File: config.mk
export PLATFORM = asap7
export DESIGN_NAME = fifo_wr_arbiter_flat
export DESIGN_NICKNAME = d
export VERILOG_FILES = /design/src/rtl/fifo_wr_arbiter_if.sv /design/src/rtl/fifo_wr_arbiter.sv /design/src/flat_wrapper.sv
export SDC_FILE = /design/constraint.sdc
export NUM_CORES = 1
export LEC_CHECK = 0
export BUFFER_PORTS_ARGS = -buffer_cell BUFx2_ASAP7_75t_R
export CAP_MARGIN = 20
export CORE_MARGIN = 1
export CORE_UTILIZATION = 35
export CORNER = TC
export CTS_BUF_LIST = BUFx2_ASAP7_75t_R
export CTS_CLUSTER_DIAMETER = 25
export DETAILED_ROUTE_END_ITERATION = 7
export PLACE_DENSITY = 0.76
export SYNTH_ARGS = -nofsm -noshare
export SYNTH_HDL_FRONTEND = slang
export SYNTH_SLANG_ARGS = --single-unit
File: constraint.sdc
# times in ps, capacitances in fF
create_clock -name CLK -period 223 [get_ports CLK]
set_input_delay 22.3 -clock CLK [delete_from_list [all_inputs] [get_ports CLK]]
set_output_delay 22.3 -clock CLK [all_outputs]
set_load 1 [all_outputs]
File: src/rtl/fifo_wr_arbiter_if.sv
// Write-side bus between the frame requesters, the FIFO flags and the write-port arbiter.
// The slave modport is the arbiter's view; the master modport is the requester/FIFO side.
interface fifo_wr_arbiter_if #(
  parameter int unsigned DATA_WIDTH = 8,
  parameter int unsigned NUM_REQ    = 4
);
  logic [NUM_REQ-1:0]            req;
  logic [NUM_REQ-1:0]            last;
  logic [NUM_REQ*DATA_WIDTH-1:0] data;
  logic                          wfull;
  logic                          winc;
  logic [DATA_WIDTH-1:0]         wdata;
  logic [NUM_REQ-1:0]            grant;
  logic [NUM_REQ-1:0]            ack;
  logic                          busy;
  logic                          abort;

  modport master (
    output req, last, data, wfull,
    input  winc, wdata, grant, ack, busy, abort
  );

  modport slave (
    input  req, last, data, wfull,
    output winc, wdata, grant, ack, busy, abort
  );
endinterface

File: src/rtl/fifo_wr_arbiter.sv
// Round-robin, frame-locking arbiter for the write port of the async FIFO.
// A granted requester owns the port until its frame-end beat is written or it
// stays idle long enough to trip the timeout. Runs in the FIFO write clock domain.
module fifo_wr_arbiter #(
  parameter int unsigned DATA_WIDTH = 8,
  parameter int unsigned NUM_REQ    = 4,
  parameter int unsigned TO_CYCLES  = 15
) (
  input  logic             CLK,
  input  logic             RST,
  fifo_wr_arbiter_if.slave bus
);

  localparam int unsigned IdxW = (NUM_REQ > 1) ? $clog2(NUM_REQ) : 1;
  localparam int unsigned TcW  = $clog2(TO_CYCLES + 1);

  localparam logic [IdxW-1:0] PtrRst = IdxW'(NUM_REQ - 1);
  localparam logic [TcW-1:0]  TcLast = TcW'(TO_CYCLES - 1);

  typedef enum logic [0:0] {StIdle, StLocked} state_e;

  state_e              state_q, state_d;
  logic [IdxW-1:0]     g_q, g_d;
  logic [IdxW-1:0]     ptr_q, ptr_d;
  logic [TcW-1:0]      tcnt_q, tcnt_d;
  logic                abort_q, abort_d;
  logic [NUM_REQ-1:0]  grant_q, grant_d;

  logic                  locked;
  logic                  req_g;
  logic                  last_g;
  logic [DATA_WIDTH-1:0] data_g;
  logic                  winc;
  logic [NUM_REQ-1:0]    owner_oh;

  logic [2*NUM_REQ-1:0]  req_dbl;
  logic [NUM_REQ-1:0]    req_rot;
  logic                  pick_valid;
  int unsigned           pick_sel;
  logic [IdxW-1:0]       pick_idx;

  // Owner's view of the requester bus and the combinational write path.
  always_comb begin
    locked   = (state_q == StLocked);
    req_g    = bus.req[g_q];
    last_g   = bus.last[g_q];
    data_g   = bus.data[g_q*DATA_WIDTH +: DATA_WIDTH];
    owner_oh = NUM_REQ'(1) << g_q;
    winc     = locked & req_g & ~bus.wfull;
  end

  // Round-robin pick: rotate req so bit 0 is requester ptr+1, take the lowest set bit.
  // ptr_q+1 wrapping at the IdxW boundary is harmless since the index is reduced mod NUM_REQ.
  always_comb begin
    req_dbl    = {bus.req, bus.req};
    req_rot    = NUM_REQ'(req_dbl >> (ptr_q + 1'b1));
    pick_valid = 1'b0;
    pick_sel   = 0;
    for (int unsigned j = 0; j < NUM_REQ; j++) begin
      if (!pick_valid && req_rot[j]) begin
        pick_valid = 1'b1;
        pick_sel   = (32'(ptr_q) + 1 + j) % NUM_REQ;
      end
    end
    pick_idx = IdxW'(pick_sel);
  end

  // Next-state logic: acquire in IDLE, release on frame end or idle timeout.
  always_comb begin
    state_d = state_q;
    g_d     = g_q;
    ptr_d   = ptr_q;
    tcnt_d  = tcnt_q;
    abort_d = 1'b0;
    unique case (state_q)
      StIdle: begin
        if (pick_valid) begin
          state_d = StLocked;
          g_d     = pick_idx;
          tcnt_d  = '0;
        end
      end
      StLocked: begin
        if (winc && last_g) begin
          state_d = StIdle;
          ptr_d   = g_q;
          tcnt_d  = '0;
        end else if (req_g) begin
          // A full-FIFO stall with req held is not idleness.
          tcnt_d = '0;
        end else if (tcnt_q == TcLast) begin
          state_d = StIdle;
          ptr_d   = g_q;
          tcnt_d  = '0;
          abort_d = 1'b1;
        end else begin
          tcnt_d = tcnt_q + 1'b1;
        end
      end
      default: state_d = StIdle;
    endcase
    grant_d = (state_d == StLocked) ? (NUM_REQ'(1) << g_d) : '0;
  end

  // State and registered outputs; RST wins over any in-flight frame.
  always_ff @(posedge CLK) begin
    if (RST) begin
      state_q <= StIdle;
      g_q     <= '0;
      ptr_q   <= PtrRst;
      tcnt_q  <= '0;
      abort_q <= 1'b0;
      grant_q <= '0;
    end else begin
      state_q <= state_d;
      g_q     <= g_d;
      ptr_q   <= ptr_d;
      tcnt_q  <= tcnt_d;
      abort_q <= abort_d;
      grant_q <= grant_d;
    end
  end

  // Drive the bus: write path combinational, ownership and abort registered.
  always_comb begin
    bus.winc  = winc;
    bus.wdata = locked ? data_g : '0;
    bus.ack   = winc ? owner_oh : '0;
    bus.grant = grant_q;
    bus.busy  = |grant_q;
    bus.abort = abort_q;
  end

endmodule

File: src/flat_wrapper.sv
// flat-port wrapper written by rule: the top's interface ports become plain ports
module fifo_wr_arbiter_flat 
#(
  parameter int unsigned DATA_WIDTH = 8,
  parameter int unsigned NUM_REQ    = 4,
  parameter int unsigned TO_CYCLES  = 15
)
  (CLK, RST, bus_req, bus_last, bus_data, bus_wfull, bus_winc, bus_wdata, bus_grant, bus_ack, bus_busy, bus_abort);
  fifo_wr_arbiter_if #(.DATA_WIDTH(DATA_WIDTH), .NUM_REQ(NUM_REQ)) bus_i ();
  input  logic CLK;
  input  logic RST;
  input wire logic [$bits(bus_i.req)-1:0] bus_req;
  input wire logic [$bits(bus_i.last)-1:0] bus_last;
  input wire logic [$bits(bus_i.data)-1:0] bus_data;
  input wire logic [$bits(bus_i.wfull)-1:0] bus_wfull;
  output wire logic [$bits(bus_i.winc)-1:0] bus_winc;
  output wire logic [$bits(bus_i.wdata)-1:0] bus_wdata;
  output wire logic [$bits(bus_i.grant)-1:0] bus_grant;
  output wire logic [$bits(bus_i.ack)-1:0] bus_ack;
  output wire logic [$bits(bus_i.busy)-1:0] bus_busy;
  output wire logic [$bits(bus_i.abort)-1:0] bus_abort;
  assign bus_i.req = bus_req;
  assign bus_i.last = bus_last;
  assign bus_i.data = bus_data;
  assign bus_i.wfull = bus_wfull;
  assign bus_winc = bus_i.winc;
  assign bus_wdata = bus_i.wdata;
  assign bus_grant = bus_i.grant;
  assign bus_ack = bus_i.ack;
  assign bus_busy = bus_i.busy;
  assign bus_abort = bus_i.abort;
  fifo_wr_arbiter #(.DATA_WIDTH(DATA_WIDTH), .NUM_REQ(NUM_REQ), .TO_CYCLES(TO_CYCLES)) u_core (.CLK(CLK), .RST(RST), .bus(bus_i));
endmodule
==> key figures, run 1 <==
Finish
  – Layout Nets: slightly below 300
  – Final instance area: roughly 27 um2
  – Final core occ: a little over half
  – Share of cells above drive strength 1: 62.80%
  – Antenna cells: 0
  – Area grow syn2layout: 49.03%

CTS
  – Clock root buffer: BUFx2
  – Clk slew on worst S/H paths: 28 ps
  – Clk buf depth: 2
  – Cts bufs inserted: 3
  – Htree depth: 1
  – Sink Count: 14
  – CTS tree: done
  – Worst-Skew Late Latency: 44 ps

Global route
  – GRT Util Overall: ~6.6%
  – Vias in the first global route: 1743
  – GRT Residual Overflow: 0
  – Global-route wire length before repair: approximately 740 um
  – Largest net degree at the start of global routing: 19

Floorplan
  – Core footprint: between 50 and 60 um2
  – Starting density of the core: roughly 36%
  – Chip width: 9.158 um
  – Total die area: 83.87 um2
  – Core Rows: 26
  – Die Height: a little over 9 um
  – Number of I/O pins: 62

Synthesis
  – Mean post-synth cell area: around 0.11 um2
  – XOR/XNOR Fraction of Synth Area: 0%
  – Main synth FF type: DFFHQNx1
  – Syn Nets: 210
  – Post-synthesis cell type with the largest combined area: DFFHQNx1
  – Most numerous cell in the Yosys netlist: AND2x2
  – Commonest cells in the netlist: AND2x2 (28), INVx1 (20), AO21x1 (19), OA211x2 (16), DFFHQNx1 (14)
  – Complex-gate fraction of the synthesized area: 30.33%
  – Largest family of logic cells by synthesized area: simple AND/OR/NAND/NOR gates
  – Share of the synthesized area in the top cell type: between 20% and 30%
  – Syn Inst Count: ~170
  – Post-Syn Area: around 18 um2
  – Yosys warns: 1
  – Ranking of synthesized cells by area: DFFHQNx1 (23%), AND2x2 (14%), OA211x2 (10%)
  – Post-synthesis simple-gate area fraction: a little over a third
  – Synth unique cells: 26
  – Synthesized-area fraction occupied by adder cells: 0%
  – Sequential area share after synthesis: a little under a quarter
  – Post-synth ARST share: 0%
  – FF+latch count, synth: 14

Power
  – Comb power frac: a little under half
  – Worst vdd ir: roughly 2.3 mV
  – Pleak: roughly 26 nW
  – Power share of the clock group: 17.3%
  – Switching Fraction: 31.20%
  – Internal Power: ~0.16 mW
  – Sw Pwr: roughly 0.074 mW
  – PwrDens: roughly 8900 nW/um2
  – Seq pwr share: approximately a third

Drt
  – First-pass iteration count of the detailed router: 2
  – M4 wire length: between 40 and 50 um
  – DRC violations left: 0
  – Post-Route WL: 458 um
  – DRT iter0 DRCs: just over 50
  – Vias per cell: just over 6
  – Antenna viol nets, final: 0
  – Drt wl/cell: approximately 1.5 um
  – M3 wire length: between 200 and 250 um
  – Via count: 1822
  – WL M2: 155 um

STA
  – Fin crit period: 296.7 ps
  – Rel. slew slack: about four fifths
  – Setup TNS Final: -1234 ps
  – Slew Viols, Final: 0
  – RSZ-0062 raised after global routing: yes
  – Final setup fails: 25
  – Period utilization: 133.1%
  – Setup Skew: between 3 and 4 ps
  – Final WS setup: -73.74 ps
  – Worst Tran Pin Value: about 64 ps
  – Final hold violation count: 0
  – F_max: around 3.4 GHz

Min path
  – Hold_sp: RST
  – Hold Crit Class: input pin to register

Run status
  – Outcome: finished, violations left
  – Failing checks: setup timing

Critical path
  – Startpoint types: register
  – Worst setup startpoint: u_core.g_q[1]
  – CP Class: register to output port
  – Req. time, crit path: between 200 and 250 ps
  – Nature of the critical path endpoint: output port
  – RR Startpoint: u_core.g_q[1]
  – CP Max Fanout: 6
  – CP arrival: roughly 270 ps

Job
  – Max Cap Viol: 0

Place
  – DPL Wire Length: approximately 370 um
  – GPL Wtd Cong: 0.5099
  – DP Area: around 25 um2
  – Port buffer count: 61
## what timing repair did
action,CTS,global route
setup endpoints to repair,23,25
setup buffers,5,2
cloned,1,0
gates resized for setup,19,2
hold buffers,0,0
pin swaps,25,13
## routing by layer
layer / track usage [%] / part of all wire (%)
M2: 13.74 / 34
M3: 12.73 / 47
M4: 1.772 / 9.0
M5: 4.254 / 10
M6: 0 / 0
M7: 0 / 0
## final timing paths
check	to	slack (ps)	cells past startpoint
setup / recovery	bus_ack[0]	-74	7
hold / removal	u_core.tcnt_q[3]	6	3
setup reg to reg	u_core.tcnt_q[2]	-38	7
hold reg to reg	u_core.tcnt_q[3]	71	2
## sequential cells by signal, indices dropped and copies added, names as in the netlist
register	cells
u_core.tcnt_q	4
u_core.ptr_q	2
u_core.bus.abort	1
u_core.bus.grant	4
u_core.g_q	2
u_core.locked	1
## cells by family after synthesis
family          count (synthesis)
compound gates                 50
buf+inv                        32
flops                          14
simple gates                   71
## final cells by class
type,instances,area [um2]
multi-input combinational,121,12.41
clock buffer,3,0.2187
tap,52,1.516
sequential,14,4.082
timing repair buffer,91,7.567
clock inverter,1,0.05832
fill,295,23.31
inverter,20,0.8748
## through the flow
step / hold WS [ps] / cells / setup WS [ps] / total power [mW]
2_1_floorplan: 34.42 / 167 / -17.05 / 0.1530
3_3_place_gp: 57.43 / 291 / -19.58 / 0.1886
4_1_cts: 4.910 / 300 / -72.74 / 0.2368
5_1_grt: 4.036 / 302 / -82.47 / 0.2467
6_report: 5.600 / 302 / -73.74 / 0.2384
3_5_place_dp: 56.94 / 291 / -22.76 / 0.1895
## power by group through the flow
| stage | Sequential (mW) | Clock, mW | Combinational, mW |
|---|---|---|---|
| finish | 0.0833 | 0.0413 | 0.114 |
| global route | 0.0837 | 0.0444 | 0.119 |
| CTS | 0.0833 | 0.0418 | 0.112 |
| detailed placement | 0.0864 | 0 | 0.103 |
| global placement | 0.0863 | 0 | 0.102 |
| floorplan | 0.0860 | 0 | 0.0670 |
## placed cells by master, fill, tap and decap left out, types with 3 or more instances in the layout
cell type / Yosys / final
DFFHQNx1: 14 / 14
BUFx2: 9 / 54
AND2x2: 28 / 21
OR3x1: 5 / 5
OR2x2: 10 / 10
BUFx6f: 2 / 6
BUFx3: 1 / 34
OA21x2: 3 / 3
AO221x1: 3 / 3
INVx1: 20 / 20
AOI21x1: 3 / 3
AND2x4: 0 / 7
OA211x2: 16 / 16
AND3x2: 4 / 4
AND4x1: 3 / 3
NOR2x1: 5 / 5
AO21x1: 19 / 19
AND3x1: 7 / 7
## critical path: stages, from the launching register on
cell and delay, ps:
DFFHQNx1 67, BUFx6f 27, NAND2x2 8, OA211x2 43, NOR2x1 17, AND2x4 24, AND3x1 26, BUFx3 18
Note: power is estimated with default switching activity, not from simulation.
==> run 2, diff against run 1 <==
- ABC_AREA: not set -> 1
- PLACE_DENSITY: 0.76 -> 0.74
==> run 2 against run 1 <==
Compared with the run above:
- highest routed layer unchanged
- final area increased by 29%
- critical path type unchanged
- count of clock-buffer cells in the layout stayed put
- via count grew 13%
- largest power group unchanged
- sequential share of layout area shrank 3.4 points
- critical path depth is 1 higher
- fmax grew 1.0%
- utilization is 5.2 points higher
- combinational power increased by 81%
- the flow still finishes with violations (setup timing)
- die area increased by 15%
- clock skew grew 0.29 ps
==> key figures, run 2 <==
Synthesis
  – Syn Inst Count: approximately 190
  – Syn Nets: about 230
  – Post-Syn Area: about 21 um2
  – Share of the synthesized area in the top cell type: 19.01%
  – Ranking of synthesized cells by area: DFFHQNx1 (19%), NOR2x1 (13%), AO22x1 (11%)
  – Mean post-synth cell area: between 0.1 and 0.15 um2
  – Post-synthesis cell type with the largest combined area: DFFHQNx1
  – Most numerous cell in the Yosys netlist: NOR2x1
  – Post-synth ARST share: 0%
  – Main synth FF type: DFFHQNx1
  – Synth unique cells: 31
  – Sequential area share after synthesis: approximately a fifth
  – FF+latch count, synth: 14
  – Commonest cells in the netlist: NOR2x1 (31), INVx1 (22), NAND2x1 (20), AO22x1 (18), DFFHQNx1 (14)
  – Yosys warns: 1

Floorplan
  – Starting density of the core: between 30% and 40%
  – Core footprint: 58.79 um2
  – Core Rows: 28
  – Number of I/O pins: 62
  – Chip width: approximately 9.8 um
  – Total die area: 96.69 um2
  – Die Height: roughly 10 um

Drt
  – Antenna viol nets, final: 0
  – DRT iter0 DRCs: 22
  – Vias per cell: about 5.6
  – Drt wl/cell: approximately 1.5 um
  – Via count: around 2100
  – First-pass iteration count of the detailed router: 2
  – DRC violations left: 0
  – Post-Route WL: ~560 um

Critical path
  – Worst setup startpoint: u_core.g_q[0]
  – Reg2reg setup slack: -67 ps
  – RR Startpoint: u_core.ptr_q[0]
  – Worst setup path endpoint: bus_ack[3]
  – Slowest cell on the critical path: DFFHQNx2
  – CP max stage delay: between 70 and 80 ps
  – Nature of the critical path endpoint: output port
  – CP arrival: 271 ps
  – Startpoint types: register
  – CP Max Fanout: 5
  – R2R depth: 11
  – Req. time, crit path: around 200 ps
  – CP Class: register to output port
  – Worst path cell trace: BUFx6f > NAND2x2 > INVx3 > AOI22x1 > AOI21x1 > BUFx3 > AND2x2 > BUFx2
  – R2r endpoint: u_core.bus.grant[3]

Finish
  – Non-Filler Instances: 369
  – Area grow syn2layout: 60.42%
  – Register area: ~4.1 um2
  – Most common cell after layout, fill and taps aside: BUFx3
  – Filler cells: 297
  – Most frequent cells in the layout: BUFx3 (69), BUFx2 (55), NOR2x1 (26)
  – Share of cells above drive strength 1: 60.06%
  – Antenna cells: 0
  – Final core occ: 58.61%
  – Layout Nets: ~360
  – Multi-input gate area: 15.69 um2

Job
  – Max Cap Viol: 0

Place
  – DPL Wire Length: about 440 um
  – Port buffer count: 61
  – GPL Wtd Cong: 0.5212
  – Placed insts: ~340

CTS
  – Worst-Skew Late Latency: between 40 and 50 ps
  – Clk buf depth: 2
  – Clock root buffer: BUFx2
  – CTS tree: done
  – Htree depth: 1
  – Clk slew on worst S/H paths: around 28 ps
  – Cts bufs inserted: 3
  – Sink Count: 14

Global route
  – Global-route wire length before repair: about 900 um
  – Largest net degree at the start of global routing: 11
  – Vias in the first global route: between 2000 and 2500
  – M3 Use GR: between 15 and 20%
  – Global Route M4 Usage: 1.373%
  – GR Layer Usage M2: 13.72%
  – GRT Util Overall: just over 7%
  – GRT Residual Overflow: 0
  – GRT busiest layer: M3

STA
  – Final hold violation count: 0
  – Fin crit period: just under 300 ps
  – Slew Viols, Final: 0
  – Worst Tran Pin Value: approximately 51 ps
  – Rel. slew slack: between 80% and 90%
  – Period utilization: 131.7%
  – RSZ-0062 raised after global routing: yes
  – Final setup fails: 27
  – Final WS setup: -70.68 ps
  – F_max: ~3.4 GHz
  – Setup Skew: between 3 and 4 ps

Run status
  – Outcome: finished, violations left
  – Failing checks: setup timing

Min path
  – Hold Crit Class: input pin to register

Power
  – Pleak: roughly 36 nW
  – PwrDens: 9714 nW/um2
  – Worst vdd ir: 2.288 mV
[run 2: power by group]
part	leakage [nW]	internal [mW]	total, mW	switching, mW
sequential	3.15	0.0838	0.0882	0.00436
clock	0.256	0.0150	0.0407	0.0257
combinational	32.2	0.108	0.206	0.0975
total	35.6	0.207	0.335	0.128
[run 2: per-stage QoR]
| step | instance area, um2 | worst slack [ps] | TNS, ps | hold slack, ps | power, mW |
|---|---|---|---|---|---|
| after floorplan | 21.56 | -71.88 | -497.2 | 15.26 | 0.2075 |
| after global placement | 30.98 | -66.05 | -974.6 | 41.30 | 0.2658 |
| after detailed placement | 30.98 | -68.93 | -1012 | 41.93 | 0.2671 |
| after CTS | 33.48 | -68.15 | -1559 | 10.31 | 0.3247 |
| after global routing | 34.45 | -80.14 | -1889 | 9.170 | 0.3477 |
| final | 34.45 | -70.68 | -1633 | 10.51 | 0.3347 |
[run 2: cell families (layout without fill, tap and decap cells)]
group           Yosys count  in the layout  share of synthesized area (%)
compound gates           50             50                          28.51
xor+xnor                  3              3                          2.308
buf+inv                  35            163                          10.93
flops                    14             14                          19.01
simple gates             83             83                          39.24
[run 2: layer usage]
metal / vias to the layer above / routed length (um)
M7: - / 0
M6: 0 / 0
M5: 0 / 57
M4: 61 / 31
M3: 114 / 276
M2: 1029 / 190
M1: 863 / -
[run 2: worst max-delay path: cells and delay by family (launching register included)]
family / cells / cell delay [ps]
buf+inv: 4 / 82
flops: 1 / 78
simple gates: 2 / 35
compound gates: 2 / 30
[run 2: worst min-delay path by stage]
stage / start / to / slack [ps] / cells after the start
floorplan: RST / u_core.g_q[0] / 15 / 1
global placement: RST / u_core.g_q[0] / 41 / 2
detailed placement: RST / u_core.g_q[0] / 42 / 2
CTS: RST / u_core.g_q[0] / 10 / 3
global route: RST / u_core.g_q[0] / 9 / 3
finish: RST / u_core.g_q[0] / 11 / 3
[run 2: final cells by class]
class / count / area share [%]
Inverter: 27 / 3.936
Clock inverter: 1 / 0.1693
Timing Repair Buffer: 132 / 33.09
Clock buffer: 3 / 0.6348
Sequential cell: 14 / 11.89
Multi-Input combinational cell: 136 / 45.54
Tap cell: 56 / 4.740
[run 2: timing repair]
action,CTS,global route
gates resized for setup,23,7
pin swaps,21,18
hold buffers,1,0
setup endpoints to repair,27,27
setup buffers,16,7
gates cloned,0,0
endpoints found under the hold margin,3,0
==> run 3, diff against run 2 <==
- CORE_UTILIZATION: 35 -> 46
- CTS_BUF_LIST: BUFx2_ASAP7_75t_R -> BUFx16f_ASAP7_75t_R
- PLACE_DENSITY: 0.74 -> 0.89
==> run 3 against run 2 <==
Compared with the run above:
- the run still ends with setup timing unresolved
- power grew 29%
- fmax grew 0.60%
- sequential power grew 2%
- combinational power grew 3%
- flip-flop and latch count is the same
- critical path depth grew 4
- clock skew shrank 2.0 ps
- utilization grew 18 points
- critical endpoint is now u_core.g_q[0]
- largest cell class unchanged
- highest routed layer unchanged
==> key figures, run 3 (synthesis gave the netlist of run 2 again) <==
Power
  – Worst vdd ir: slightly below 4 mV
  – Pleak: 38.07 nW
  – Final Total Pwr: 0.4317 mW
  – PwrDens: approximately 12000 nW/um2

Finish
  – Register area: 4.097 um2
  – Area grow syn2layout: 63.55%
  – Most frequent cells in the layout: BUFx2 (48), BUFx3 (47), NOR2x1 (26)
  – Multi-input gate area: ~16 um2
  – Filler cells: roughly 170
  – Antenna cells: 0
  – Share of cells above drive strength 1: between 60% and 70%
  – Layout Nets: ~340
  – Most common cell after layout, fill and taps aside: BUFx2
  – Final instance area: between 30 and 40 um2

Place
  – Port buffer count: between 60 and 70
  – DP Area: between 30 and 40 um2
  – DPL Wire Length: 451.6 um
  – GPL Wtd Cong: 0.5380

Min path
  – Hold Crit Class: input pin to register
  – Hold_sp: RST
  – Hold path depth: 2
  – Worst Hold Path EP: u_core.tcnt_q[1]

Critical path
  – RR Startpoint: u_core.ptr_q[0]
  – CP Max Fanout: 6
  – Slowest cell on the critical path: DFFHQNx1
  – R2r endpoint: u_core.g_q[0]
  – CP Class: register to register
  – CP delay by family, top: simple AND/OR/NAND/NOR gates
  – Reg2reg setup slack: -69 ps
  – Req. time, crit path: approximately 250 ps
  – Worst path cell trace: BUFx6f > INVx6 > NAND2x2 > NAND2x2 > NOR2x1 > NOR2x1 > NAND2x2 > INVx2 > OR3x1 > AOI21x1 > BUFx3 > NOR2x1
  – CP arrival: around 320 ps
  – CP max stage delay: between 50 and 60 ps
  – R2R depth: 12
  – Startpoint types: register
  – WP buf/inv: 4
  – Nature of the critical path endpoint: register

CTS
  – Sink Count: 14
  – Worst-Skew Late Latency: 36 ps
  – Clk slew on worst S/H paths: slightly above 9 ps
  – CTS tree: done
  – Cts bufs inserted: 3
  – Clk buf depth: 2
  – Htree depth: 1
  – Clock root buffer: BUFx16f

Global route
  – Vias in the first global route: approximately 2200
  – Largest net degree at the start of global routing: 10
  – Global-route wire length before repair: ~1.0 mm
  – GRT Util Overall: roughly a tenth
  – GRT Residual Overflow: 0

STA
  – Setup Skew: 1.552 ps
  – Slew Viols, Final: 0
  – RSZ-0062 raised after global routing: yes
  – F_max: 3.426 GHz
  – Worst Tran Pin Value: 50.04 ps
  – Period utilization: 130.9%
  – Final WS setup: -68.92 ps
  – Rel. slew slack: 84.36%
  – Final hold violation count: 0
  – Final setup fails: 27
  – Fin crit period: roughly 290 ps

Drt
  – Antenna viol nets, final: 0
  – Drt wl/cell: just under 2 um
  – DRC violations left: 0
  – Via count: between 2000 and 2500
  – Vias per cell: between 6 and 7
  – DRT iter0 DRCs: 13
  – Post-Route WL: between 600 and 700 um
  – First-pass iteration count of the detailed router: 2

Floorplan
  – Die Height: ~8.8 um
  – Chip width: between 8 and 9 um
  – Total die area: 78.00 um2
  – Number of I/O pins: 62
  – Core footprint: between 40 and 50 um2
  – Core Rows: 25
  – Starting density of the core: a little under half

Run status
  – Failing checks: setup timing
  – Outcome: finished, violations left

Job
  – Max Cap Viol: 0
## run 3: cell types whose count changed in the layout (fill, tap and decap cells not counted), sizes merged
cell,change
BUF,-13
## run 3: where the power goes
group	leakage, nW	total (mW)	switching (mW)	internal (mW)
Combinational	33.3	0.213	0.103	0.110
Clock	1.59	0.128	0.0343	0.0941
Sequential	3.15	0.0899	0.00440	0.0855
Total	38.1	0.432	0.142	0.290
## run 3: per-stage QoR
| stage | util, % | std cells | hold WS, ps | setup slack (ps) | setup TNS [ps] |
|---|---|---|---|---|---|
| 6_report | 76.48 | 350 | 11.88 | -68.92 | -1512 |
| 5_1_grt | 76.48 | 350 | 12.84 | -76.30 | -1677 |
| 4_1_cts | 74.79 | 347 | 10.60 | -61.76 | -1374 |
| 3_5_place_dp | 66.95 | 332 | 42.61 | -69.28 | -996.2 |
| 3_3_place_gp | 66.95 | 332 | 41.74 | -63.71 | -908.4 |
| 2_1_floorplan | - | 185 | 15.26 | -71.88 | -497.2 |
## run 3: area by class of cell
type	count	share of cell area [%]
clock buffers	3	2.740
clock inverters	1	0.1660
inverters	27	3.944
multi-input cells	136	45.79
flip-flops and latches	14	11.66
well taps	50	4.151
repair buffers	119	31.55
## run 3: how the worst max path moves through the flow
stage / end / depth (start not counted) / start
final: u_core.g_q[0] / 12 / u_core.ptr_q[0]
after global routing: u_core.g_q[0] / 12 / u_core.ptr_q[0]
after CTS: u_core.g_q[0] / 12 / u_core.ptr_q[0]
after detailed placement: u_core.bus.grant[2] / 12 / u_core.ptr_q[0]
after global placement: u_core.bus.grant[2] / 12 / u_core.ptr_q[0]
after floorplan: u_core.bus.grant[2] / 11 / u_core.ptr_q[0]
## run 3: routing by layer
layer	wire length, um	up-vias	track usage (%)
M1	-	836	-
M2	205	1131	19.60
M3	358	165	23.89
M4	53	63	1.810
M5	60	0	5.859
M6	0	0	0
M7	0	-	0
## run 3: timing repair
item / 4_1_cts / 5_1_grt
pin swaps: 39 / 20
setup endpoints to repair: 27 / 27
gates cloned: 2 / 0
setup buffers: 9 / 5
gates resized for setup: 51 / 11
hold buffers: 0 / 0
